File: src/rtl/pipe_ctrl_pkg.sv
// pipe_ctrl_pkg: shared state type and constants for the pipeline sequencer
package pipe_ctrl_pkg;
   typedef enum logic [1:0] {IDLE, RUN, MEM_WAIT, HALT} state_e;
   localparam int REG_W = 5;
   localparam int TIMEOUT_DEFAULT = 64;
endpackage

File: src/rtl/pipe_ctrl_mem_wait_timer.sv
// mem_wait_timer: counts consecutive frozen cycles of one memory access and flags the timeout cycle
module mem_wait_timer
   import pipe_ctrl_pkg::*;
#(
   parameter int TIMEOUT_CYCLES = TIMEOUT_DEFAULT
) (
   input  logic clk_i,
   input  logic rst_i,
   input  logic count,
   input  logic clear,
   output logic expired
);
   localparam int W = $clog2(TIMEOUT_CYCLES + 1);
   logic [W-1:0] cnt_q;
   // clear wins so every new access starts counting from zero
   always_ff @(posedge clk_i or posedge rst_i)
      if (rst_i) cnt_q <= '0;
      else if (clear) cnt_q <= '0;
      else if (count) cnt_q <= cnt_q + 1'b1;
   assign expired = count && cnt_q == W'(TIMEOUT_CYCLES - 1);
endmodule

File: src/rtl/pipe_ctrl.sv
// pipe_ctrl: pipeline sequencer (load-use stall, branch flush, memory wait, watchdog halt); PIPE_CTRL_PERF_EN builds the perf counters
module pipe_ctrl
   import pipe_ctrl_pkg::*;
#(
   parameter int TIMEOUT_CYCLES = TIMEOUT_DEFAULT,
   parameter int CNT_W = 32
) (
   input  logic             clk_i,
   input  logic             rst_i,
   input  logic             start_i,
   input  logic [REG_W-1:0] ex_rd_i,
   input  logic             ex_mem_read_i,
   input  logic             ex_reg_write_i,
   input  logic [REG_W-1:0] id_rs1_i,
   input  logic [REG_W-1:0] id_rs2_i,
   input  logic             branch_taken_i,
   input  logic             mem_req_i,
   input  logic             mem_ack_i,
   output logic             pc_we_o,
   output logic             ifid_we_o,
   output logic             ifid_flush_o,
   output logic             idex_bubble_o,
   output logic             pipe_we_o,
   output logic             running_o,
   output logic             err_o,
   output logic [CNT_W-1:0] stall_cnt_o,
   output logic [CNT_W-1:0] wait_cnt_o,
   output logic [CNT_W-1:0] flush_cnt_o
);
   state_e state_q, state_d;
   logic load_use, freeze, expired;
   assign running_o = state_q == RUN || state_q == MEM_WAIT;
   assign load_use = ex_mem_read_i && ex_reg_write_i && ex_rd_i != '0 &&
                     (ex_rd_i == id_rs1_i || ex_rd_i == id_rs2_i);
   assign freeze = !mem_ack_i && (state_q == MEM_WAIT || (state_q == RUN && mem_req_i));
   assign pipe_we_o = running_o && !freeze;
   assign pc_we_o = pipe_we_o && !load_use;
   assign ifid_we_o = pc_we_o;
   assign idex_bubble_o = pipe_we_o && load_use;
   assign ifid_flush_o = pc_we_o && branch_taken_i;
   assign err_o = state_q == HALT;
   mem_wait_timer #(.TIMEOUT_CYCLES(TIMEOUT_CYCLES)) u_timer (
      .clk_i   (clk_i),
      .rst_i   (rst_i),
      .count   (freeze),
      .clear   (!freeze),
      .expired (expired)
   );
   // state register; HALT is left only through reset
   always_ff @(posedge clk_i or posedge rst_i)
      if (rst_i) state_q <= IDLE;
      else state_q <= state_d;
   // next state: an ack in the timeout cycle still returns to RUN
   always_comb begin
      state_d = state_q;
      case (state_q)
         IDLE:     state_d = start_i ? RUN : IDLE;
         RUN:      state_d = mem_req_i && !mem_ack_i ? MEM_WAIT : RUN;
         MEM_WAIT: state_d = mem_ack_i ? RUN : expired ? HALT : MEM_WAIT;
         default:  state_d = HALT;
      endcase
   end
`ifdef PIPE_CTRL_PERF_EN
   // event counters advance only while the pipeline is live and wrap naturally
   always_ff @(posedge clk_i or posedge rst_i)
      if (rst_i) begin
         stall_cnt_o <= '0;
         wait_cnt_o  <= '0;
         flush_cnt_o <= '0;
      end else if (running_o) begin
         stall_cnt_o <= stall_cnt_o + CNT_W'(idex_bubble_o);
         wait_cnt_o  <= wait_cnt_o + CNT_W'(freeze);
         flush_cnt_o <= flush_cnt_o + CNT_W'(ifid_flush_o);
      end
`else
   assign stall_cnt_o = '0;
   assign wait_cnt_o  = '0;
   assign flush_cnt_o = '0;
`endif
endmodule

File: config.mk
export PLATFORM = ihp-sg13g2
export DESIGN_NAME = pipe_ctrl
export DESIGN_NICKNAME = d
export VERILOG_FILES = /design/src/rtl/pipe_ctrl_pkg.sv /design/src/rtl/pipe_ctrl_mem_wait_timer.sv /design/src/rtl/pipe_ctrl.sv
export SDC_FILE = /design/constraint.sdc
export NUM_CORES = 1
export LEC_CHECK = 0
export BUFFER_PORTS_ARGS = -buffer_cell sg13g2_buf_2
export CORE_MARGIN = 17
export CORE_UTILIZATION = 35
export CTS_CLUSTER_DIAMETER = 100
export DETAILED_ROUTE_END_ITERATION = 12
export HOLD_SLACK_MARGIN = 0.02
export PLACE_DENSITY = 0.9
export SLEW_MARGIN = 20
export SYNTH_ARGS = -nofsm -noshare
export SYNTH_HDL_FRONTEND = slang
export SYNTH_SLANG_ARGS = --single-unit
File: constraint.sdc
create_clock -name clk_i -period 2.4 [get_ports clk_i]
set_input_delay 0.6 -clock clk_i [delete_from_list [all_inputs] [get_ports clk_i]]
set_output_delay 0.6 -clock clk_i [all_outputs]
set_load 0.1 [all_outputs]
==> key figures, run 1 <==
Logic synthesis
  • Synthesis-stage register bit count: 9
  • Area fraction in compound gates after synthesis: 0.0301
  • Synth area leaders: buf_1 (40%), dfrbpq_1 (25%), xor2_1 (8.3%)
  • Netlist Area Pre-Place: 1750 um^2
  • Yosys synthesis warning count: 1
  • Synth top area share: 0.402
  • Synthesized area per cell: 10.6 um^2
  • Seq/Total Area, Yosys: 0.252
  • Yosys top cell by area: buf_1
  • Post-synthesis mux area share: 0.0104
  • Largest family of logic cells by synthesized area: buffers and inverters
  • Simple-Gate Fraction of Synth Area: 0.147
  • Mapped Cells: 165
  • Library cells used by synthesis: 22
  • XOR/XNOR Fraction of Synth Area: 0.133

Setup path
  • Arrival time worst endpoint: 1.44 ns
  • Critical Path RT: 1.80 ns
  • Setup crit start kind: input port
  • Delay-heaviest family, CP: simple AND/OR/NAND/NOR gates
  • FF-to-FF path depth: 5
  • Setup slack, reg-to-reg: 1.48 ns
  • Critical path fanouts, max: 3
  • Levels on crit path: 7
  • Buffer and inverter count on the worst path: 2
  • Crit path top cell by count: buf_2
  • Kind of critical path: input port to output port
  • Slowest stage delay, CP: 0.21 ns
  • Crit path cell chain: buf_2 -> xor2_1 -> nor3_1 -> nand3_1 -> a21oi_2 -> and2_1 -> buf_2
  • Crit. End Element: output port
  • Slowest cell on crit path: buf_2

Timing
  • Final slew viol count: 0
  • Worst Tran Pin Value: 0.218 ns
  • Setup tns final: 0 ns
  • RSZ-0062 raised after global routing: false
  • Final setup fails: 0
  • Tcrit/Tclk final: 0.850
  • Layout Skew: 0.00140 ns
  • Tmin final: 2.04 ns
  • Pins over their fanout limit: 0
  • Final hold violations: 0
  • Fmax: 490 MHz
  • Slew HR: 0.913

Clock tree
  • Root buf cell: buf_4
  • CTS tree: built
  • Latest clock arrival within the worst-skew pair: 0.16 ns
  • Clock Path Buffers: 2
  • Clock transition at path regs: 0.04 ns
  • Post-CTS Resized: 0
  • CTS Buf Count: 3
  • Clock sink count: 9
  • CTS Hold Buffers Added: 0
  • Total setup buffers inserted after CTS: 0
  • H-tree depth: 1

Routing
  • Antenna-violating nets left: 0
  • 1st-iter DRT viols: 11
  • DRC errors left: 0
  • Vias after detailed routing: 649
  • Post-DR wirelength/cell: 20.8 um
  • Vias per std cell: 3.31
  • Metal3 WL: 1.92 mm
  • WL Metal4: 0 um
  • Metal2 WL: 2.16 mm
  • Final wirelength: 4.08 mm
  • Initial DRT Pass Iterations: 4

Floorplan
  • Num rows: 18
  • TAP cells: 0
  • Die area: 11000 um^2
  • Initial core utilization: 0.367
  • Core area: 4770 um^2
  • Die Span X: 105 um
  • Ports: 126
  • DIE HEIGHT: 105 um

Finish
  • Post-layout nets: 220
  • Layout cell share with drive strength beyond 1: 0.179
  • Final-layout fill cell count: 309
  • Post-layout utilization of the core: 0.431
  • Synth-to-layout area growth: 17.5%
  • # diodes: 0

Pwr
  • Tot Pwr: 0.941 mW
  • P per Cell Area: 458 nW/um^2
  • Maximum vdd ir drop: 1.66 mV
  • Leak: 174 nW

GRT
  • Total track usage: 0.0479
  • Antenna violations before repair: 0
  • Grt ovf: 0
  • Largest net degree at the start of global routing: 9
  • First-pass GRT wire length: 5.61 mm
  • Vias in the first global route: 768

Place
  • Post-DP HPWL: 3.82 mm
  • Port buffer count: 29
  • Gpl congestion: 0.572

Run
  • # Max-Cap Violations: 0

Hold path
  • Hold crit path type: flip-flop to flip-flop
  • Hold Path Stages: 1

Outcome
  • Status: finished clean
==> report_power, final <==
group | internal [mW] | switching (mW) | total (mW)
Combinational | 0.0770 | 0.542 | 0.619
Clock | 0.0470 | 0.0318 | 0.0789
Sequential | 0.231 | 0.0131 | 0.244
==> final timing paths <==
kind                                    end              from
hold / removal             u_timer.cnt_q[0]  u_timer.cnt_q[0]
min in group asynchronous  u_timer.cnt_q[3]             rst_i
setup reg to reg                 state_q[0]  u_timer.cnt_q[0]
setup / recovery              idex_bubble_o        ex_rd_i[4]
max in group asynchronous        state_q[0]             rst_i
hold reg to reg            u_timer.cnt_q[0]  u_timer.cnt_q[0]
==> metrics by stage <==
| stage | cells | setup slack [ns] | instance area, um^2 | hold WS (ns) |
|---|---|---|---|---|
| 2_1_floorplan | 260 | 0.113 | 2450 | 0.279 |
| 3_3_place_gp | 192 | 0.367 | 2010 | 0.303 |
| 3_5_place_dp | 192 | 0.353 | 2010 | 0.313 |
| 4_1_cts | 196 | 0.351 | 2060 | 0.323 |
| 5_1_grt | 196 | 0.283 | 2060 | 0.348 |
| 6_report | 196 | 0.360 | 2060 | 0.321 |
==> worst reg2reg max path, stage by stage, from the launching register on <==
cell and delay (ns):
dfrbpq_1 0.23, and4_1 0.22, nand3_1 0.13, o21ai_1 0.12
o21ai_1 0.07, inv_1 0.03
==> kinds of logic (layout without fill, tap and decap cells) <==
kind of cell           after synthesis  after routing
AO/OA/AOI/OAI                        5              5
buffers and inverters              103             39
AND/OR/NAND/NOR                     30             30
other                                1             96
XOR/XNOR                            16             16
flip-flops                           9              9
multiplexers                         1              1
==> state kept, by name (all words and copies together) (netlist names) <==
name           cells
state_q            2
u_timer.cnt_q      7
==> layout by cell type (no fill, tap or decap) <==
cell type	Yosys	layout
mux2_1	1	1
nor2_2	0	1
a22oi_1	1	1
xnor2_1	6	6
nor3_2	0	1
a21oi_1	1	1
nor4_1	1	1
nor3_1	3	2
xor2_1	10	10
nand2_1	4	4
nor2_1	8	7
nand2b_1	2	2
buf_1	97	1
nor2b_1	3	3
inv_1	5	6
buf_4	0	3
dfrbpq_1	9	9
a21oi_2	1	1
and2_1	1	1
tielo	1	96
o21ai_1	2	2
buf_2	1	29
and4_1	1	1
or2_1	2	2
nand3_1	5	5
==> cells in the mapped netlist, drive strengths merged <==
cell type,number
buf,98
xor2,10
dfrbpq,9
nor2,8
xnor2,6
inv,5
nand3,5
nand2,4
nor2b,3
nor3,3
a21oi,2
nand2b,2
o21ai,2
or2,2
a22oi,1
and2,1
and4,1
mux2,1
nor4,1
tielo,1
==> final cells by class <==
cell class,count,area [um^2],area share
clock buffer,3,43.5,0.0212
clock inverter,1,5.44,0.00265
inverter,5,27.2,0.0132
multi-input combinational,52,572,0.278
sequential,9,441,0.214
tie,96,697,0.339
timing repair buffer,30,270,0.132
==> per-layer routing <==
| metal | track usage | vias up | share of wire |
|---|---|---|---|
| Metal3 | 0.0752 | 0 | 0.47 |
| Metal5 | 0 | - | 0 |
| Metal1 | - | 386 | - |
| Metal2 | 0.123 | 263 | 0.53 |
| Metal4 | 0 | 0 | 0 |
Note: power is estimated with default switching activity, not from simulation.
==> inputs of run 2 (changes only) <==
==> constraint.sdc (replaced) <==
create_clock -name clk_i -period 2.4 [get_ports clk_i]
set_input_delay 0.24 -clock clk_i [delete_from_list [all_inputs] [get_ports clk_i]]
set_output_delay 0.24 -clock clk_i [all_outputs]
set_load 0.1 [all_outputs]
==> run 2 against run 1 <==
  * Global-route usage rose by 0.24 points
  * Critical endpoint is now ifid_flush_o
  * Routed wire length rose by 3.8%
  * Cell count did not move
  * Highest routed layer is now Metal4
  * Sequential cell count did not move
==> key figures, run 2 (synthesis results as in run 1) <==
Clock tree
  • Total setup buffers inserted after CTS: 0 (unchanged)
  • Clock Path Buffers: 2 (unchanged)
  • Root buf cell: buf_4
  • Clock sink count: 9 (unchanged)
  • CTS Hold Buffers Added: 0 (unchanged)
  • Post-CTS Resized: 0 (unchanged)
  • Clock transition at path regs: 0.04 ns (about the same)
  • H-tree depth: 1 (unchanged)
  • Latest clock arrival within the worst-skew pair: 0.17 ns (about the same)
  • CTS tree: built
  • CTS Buf Count: 3 (unchanged)

Finish
  • Largest registers: u_timer.cnt_q (7), state_q (2)
  • Post-layout utilization of the core: 0.429 (-0.00228)
  • Post-layout nets: 220 (unchanged)
  • Synth-to-layout area growth: 16.9%
  • Layout cell share with drive strength beyond 1: 0.168 (-0.0102)
  • # diodes: 0 (unchanged)
  • Finished Layout Cells: 196 (unchanged)
  • Commonest non-fill, non-tap cell in the layout: tielo
  • Final-layout fill cell count: 305 (-1.3%)
  • Most frequent cells in the layout: tielo (96), buf_2 (29), xor2_1 (10)
  • Max reg flops: 7 (unchanged)
  • Most flops, register: u_timer.cnt_q

GRT
  • Vias in the first global route: 784 (+2.1%)
  • Largest net degree at the start of global routing: 9 (unchanged)
  • Grt ovf: 0 (unchanged)
  • Antenna violations before repair: 0 (unchanged)
  • First-pass GRT wire length: 5.83 mm (+4.0%)
  • Total track usage: 0.0504 (+0.00241)

Routing
  • Vias after detailed routing: 686 (+5.7%)
  • Final wirelength: 4.23 mm (+3.8%)
  • Post-DR wirelength/cell: 21.6 um (+3.8%)
  • Vias per std cell: 3.50 (+5.7%)
  • Initial DRT Pass Iterations: 4 (unchanged)
  • DRC errors left: 0 (unchanged)
  • 1st-iter DRT viols: 30 (+19)
  • Antenna-violating nets left: 0 (unchanged)

Floorplan
  • Initial core utilization: 0.367 (unchanged)
  • Ports: 126 (unchanged)
  • Die area: 11000 um^2 (unchanged)
  • TAP cells: 0 (unchanged)
  • Num rows: 18 (unchanged)
  • Die Span X: 105 um (unchanged)
  • Core area: 4770 um^2 (unchanged)
  • DIE HEIGHT: 105 um (unchanged)

Timing
  • Final slew viol count: 0 (unchanged)
  • Pins over their fanout limit: 0 (unchanged)
  • Tmin final: 1.30 ns (-0.735 ns)
  • Tcrit/Tclk final: 0.544 (-0.306)
  • Slew HR: 0.912 (-0.00103)
  • Setup tns final: 0 ns (unchanged)
  • RSZ-0062 raised after global routing: false
  • Final hold violations: 0 (unchanged)
  • Final setup fails: 0 (unchanged)
  • Worst Tran Pin Value: 0.221 ns (+0.00257 ns)
  • Layout Skew: 0.00162 ns (+0.000222 ns)
  • Fmax: 766 MHz (+56%)

Setup path
  • Setup slack, reg-to-reg: 1.49 ns (about the same)
  • Worst Setup SP: state_q[1]
  • Critical Path RT: 2.16 ns (+0.36 ns)
  • Crit. End Element: output port
  • Setup crit start kind: flip-flop
  • Reg2Reg Capture Point: state_q[0]
  • RR Startpoint: u_timer.cnt_q[0]
  • Kind of critical path: flip-flop to output port
  • FF-to-FF path depth: 5 (unchanged)
  • Arrival time worst endpoint: 1.06 ns (-0.38 ns)
  • Critical path fanouts, max: 4 (+1)

Pwr
  • Maximum vdd ir drop: 2.85 mV (+71%)
  • P per Cell Area: 461 nW/um^2 (+0.61%)
  • Leak: 175 nW (+0.36%)

Place
  • Post-DP HPWL: 3.91 mm (+2.4%)
  • Gpl congestion: 0.585 (+2.3%)
  • DP Cell Count: 192 (unchanged)
  • Port buffer count: 29 (unchanged)

Outcome
  • Status: finished clean

Run
  • # Max-Cap Violations: 0 (unchanged)

Hold path
  • Hold crit path type: input port to asynchronous set/reset pin
[run 2: changes by cell type in the layout (fill, tap and decap cells not counted)]
cell	previous run	this run
nor2_1	7	8
nor2_2	1	0
nor3_1	2	3
nor3_2	1	0
[run 2: routing by layer]
metal   GRT usage  vias up  wire length (um)  part of all wire
Metal1          -      386                 -                 -
Metal5          0        -                 0                 0
Metal2      0.136      296              2350              0.55
Metal3     0.0738        4              1880              0.44
Metal4          0        0                 9            0.0021
[run 2: worst max-delay path by stage]
stage | endpoint | slack [ns]
3_3_place_gp | idex_bubble_o | 1.11
4_1_cts | ifid_flush_o | 1.09
3_5_place_dp | idex_bubble_o | 1.11
6_report | ifid_flush_o | 1.10
5_1_grt | ifid_flush_o | 1.01
2_1_floorplan | pc_we_o | 0.50
[run 2: critical path, cell delays in order, from the launching register on]
cell and delay, ns:
dfrbpq_1 0.20, nor2b_1 0.18, a22oi_1 0.14, nor3_1 0.13, buf_2 0.25
[run 2: power breakdown]
group	total [mW]	switching (mW)	internal (mW)
logic	0.618	0.543	0.0746
clock network	0.0798	0.0327	0.0470
registers	0.244	0.0135	0.231
total	0.942	0.590	0.352
[run 2: cell type report]
type	count	area [um^2]	area share
Clock buffer	3	43.5	0.0213
Tie cell	96	697	0.341
Timing Repair Buffer	30	270	0.132
Inverter	5	27.2	0.0133
Sequential cell	9	441	0.216
Clock inverter	1	5.44	0.00266
Multi-Input combinational cell	52	561	0.274
[run 2: stage by stage]
stage               area, um^2  hold WS (ns)  worst slack [ns]  power, mW
floorplan                 2440         0.279             0.501      0.821
global placement          2000         0.305              1.11      0.854
detailed placement        2000         0.313              1.11      0.857
CTS                       2040         0.299              1.09      0.937
global route              2040         0.306              1.01      0.974
finish                    2040         0.300              1.10      0.942
==> inputs of run 3 (changes only) <==
==> constraint.sdc (replaced) <==
create_clock -name clk_i -period 1.23 [get_ports clk_i]
set_input_delay 0.123 -clock clk_i [delete_from_list [all_inputs] [get_ports clk_i]]
set_output_delay 0.123 -clock clk_i [all_outputs]
set_load 0.1 [all_outputs]
==> run 3 against run 2 <==
  * First-iteration DRC count fell by 6.7%
  * Via count shrank 4.1%
  * Combinational power increased by 100%
  * Routed wire length down 0.17%
  * Clock-buffer cell count stayed put
  * Cell count grew 0.51%
  * Clock skew is 0.0011 ns lower
  * Non-clock buffer count grew 1
  * Critical path type unchanged
  * Largest power group unchanged
==> key figures, run 3 (synthesis results as in run 1) <==
Outcome
  • Status: finished clean

Finish
  • Multi-input logic area: 577 um^2 (+2.9%)
  • Layout cell share with drive strength beyond 1: 0.193 (+0.0245)
  • Commonest non-fill, non-tap cell in the layout: tielo
  • Largest registers: u_timer.cnt_q (7), state_q (2)
  • # diodes: 0 (unchanged)
  • Synth-to-layout area growth: 19.3%
  • Most flops, register: u_timer.cnt_q
  • Max reg flops: 7 (unchanged)
  • Most frequent cells in the layout: tielo (96), buf_2 (27), xor2_1 (10)
  • Post-route cell area: 2090 um^2 (+2.0%)
  • Register area: 441 um^2 (unchanged)
  • Post-layout nets: 221 (+0.45%)
  • Finished Layout Cells: 197 (+0.51%)
  • Final-layout fill cell count: 305 (unchanged)

Place
  • Post-DP HPWL: 3.90 mm (-0.37%)
  • Port buffer count: 29 (unchanged)
  • Gpl congestion: 0.582 (-0.56%)
  • Post-DP Area: 2010 um^2 (+0.64%)
  • Post-placement worst setup slack: 0.100 ns (-1.01 ns)
  • DP Cell Count: 192 (unchanged)

Timing
  • Tmin final: 1.15 ns
  • Fmax: 871 MHz
  • Final hold violations: 0 (unchanged)
  • Final worst slack: 0.0817 ns (-1.01 ns)
  • Slew HR: 0.911 (-0.000965)
  • Hold Slack: 0.234 ns (-0.0669 ns)
  • Layout Skew: 0.000481 ns (-0.00114 ns)
  • Worst Tran Pin Value: 0.223 ns (+0.00242 ns)
  • Final slew viol count: 0 (unchanged)
  • Final setup fails: 0 (unchanged)
  • Pins over their fanout limit: 0 (unchanged)
  • Tcrit/Tclk final: 0.934

Run
  • # Max-Cap Violations: 0 (unchanged)

GRT
  • Largest net degree at the start of global routing: 9 (unchanged)
  • Vias in the first global route: 694 (-11%)
  • Grt ovf: 0 (unchanged)
  • First-pass GRT wire length: 5.55 mm (-4.8%)
  • Antenna violations before repair: 0 (unchanged)
  • Total track usage: 0.0493 (-0.00106)

Routing
  • Vias per std cell: 3.34 (-4.6%)
  • Post-DR wirelength/cell: 21.4 um (-0.67%)
  • DRC errors left: 0 (unchanged)
  • Vias after detailed routing: 658 (-4.1%)
  • 1st-iter DRT viols: 28 (-6.7%)
  • Antenna-violating nets left: 0 (unchanged)
  • Final wirelength: 4.22 mm (-0.17%)
  • Initial DRT Pass Iterations: 4 (unchanged)

Floorplan
  • TAP cells: 0 (unchanged)
  • Die area: 11000 um^2 (unchanged)
  • Core area: 4770 um^2 (unchanged)
  • Ports: 126 (unchanged)
  • Die Span X: 105 um (unchanged)
  • Num rows: 18 (unchanged)
  • Initial core utilization: 0.367 (unchanged)
  • DIE HEIGHT: 105 um (unchanged)

Pwr
  • P per Cell Area: 896 nW/um^2 (+95%)
  • Leak: 173 nW (-0.78%)
  • Maximum vdd ir drop: 5.39 mV (+90%)
  • Tot Pwr: 1.87 mW (+99%)

Setup path
  • Setup crit start kind: flip-flop
  • Kind of critical path: flip-flop to output port
  • Critical path fanouts, max: 4 (unchanged)
  • Worst Setup SP: state_q[0]
  • Crit. End Element: output port
  • Critical Path RT: 1.11 ns (-1.05 ns)
  • RR Startpoint: u_timer.cnt_q[0]
  • Arrival time worst endpoint: 1.03 ns (-0.03 ns)
  • Setup slack, reg-to-reg: 0.33 ns (-1.16 ns)

Clock tree
  • CTS tree: built
  • Latest clock arrival within the worst-skew pair: 0.17 ns (about the same)
  • Clock sink count: 9 (unchanged)
  • Clock transition at path regs: 0.04 ns (about the same)
  • Clock Path Buffers: 2 (unchanged)
  • H-tree depth: 1 (unchanged)
  • Root buf cell: buf_4
  • CTS Buf Count: 3 (unchanged)

Hold path
  • Hold crit path type: input port to asynchronous set/reset pin
run 3: cell count changes in the layout (fill, tap and decap cells not counted):
cell,previous run,this run
and2_2,0,1
buf_4,3,6
nor2_2,0,1
buf_2,29,27
nor3_1,3,2
and2_1,1,0
nor3_2,0,1
nor2b_1,3,2
nor2b_2,0,1
nor2_1,8,7
run 3: worst paths after layout:
path,to,cells past startpoint
worst max register to register,state_q[0],5
max in group asynchronous,state_q[0],3
worst min-delay path,u_timer.cnt_q[1],2
worst min register to register,u_timer.cnt_q[0],1
min in group clk_i,state_q[0],5
worst max-delay path,idex_bubble_o,6
run 3: worst max-delay path, cell delays in order, from the launching register on:
cell and delay, ns:
dfrbpq_1 0.22, nor2b_1 0.16, a22oi_1 0.09, buf_4 0.10, inv_1 0.04, and2_2 0.10, buf_4 0.16
run 3: cell type report:
type | instances | share of cell area
clock inverters | 1 | 0.00261
clock buffers | 3 | 0.0209
repair buffers | 31 | 0.142
multi-input cells | 52 | 0.277
inverters | 5 | 0.0130
flip-flops and latches | 9 | 0.211
tie cells | 96 | 0.334
run 3: through the flow:
stage | setup TNS (ns) | util
after detailed placement | 0 | 0.421
after floorplan | -0.246 | -
after CTS | 0 | 0.433
after global placement | 0 | 0.421
final | 0 | 0.438
after global routing | -0.00813 | 0.438
run 3: per-layer routing:
metal,GRT usage,wire (um),share of wire,up-vias
Metal5,0,0,0,-
Metal4,0,14,0.0033,0
Metal3,0.0688,1840,0.44,6
Metal2,0.138,2370,0.56,265
Metal1,-,-,-,387
run 3: what timing repair did:
action / CTS / global route
pin swaps: 0 / 1
hold buffers: 0 / 0
endpoints found under the setup margin: 1 / 4
setup buffers: 0 / 1
gates resized for setup: 1 / 2
run 3: report_power, final:
| part | internal (mW) | switching [mW] |
|---|---|---|
| Sequential | 0.450 | 0.0268 |
| Clock | 0.0917 | 0.0633 |
| Combinational | 0.176 | 1.06 |
| Total | 0.718 | 1.15 |
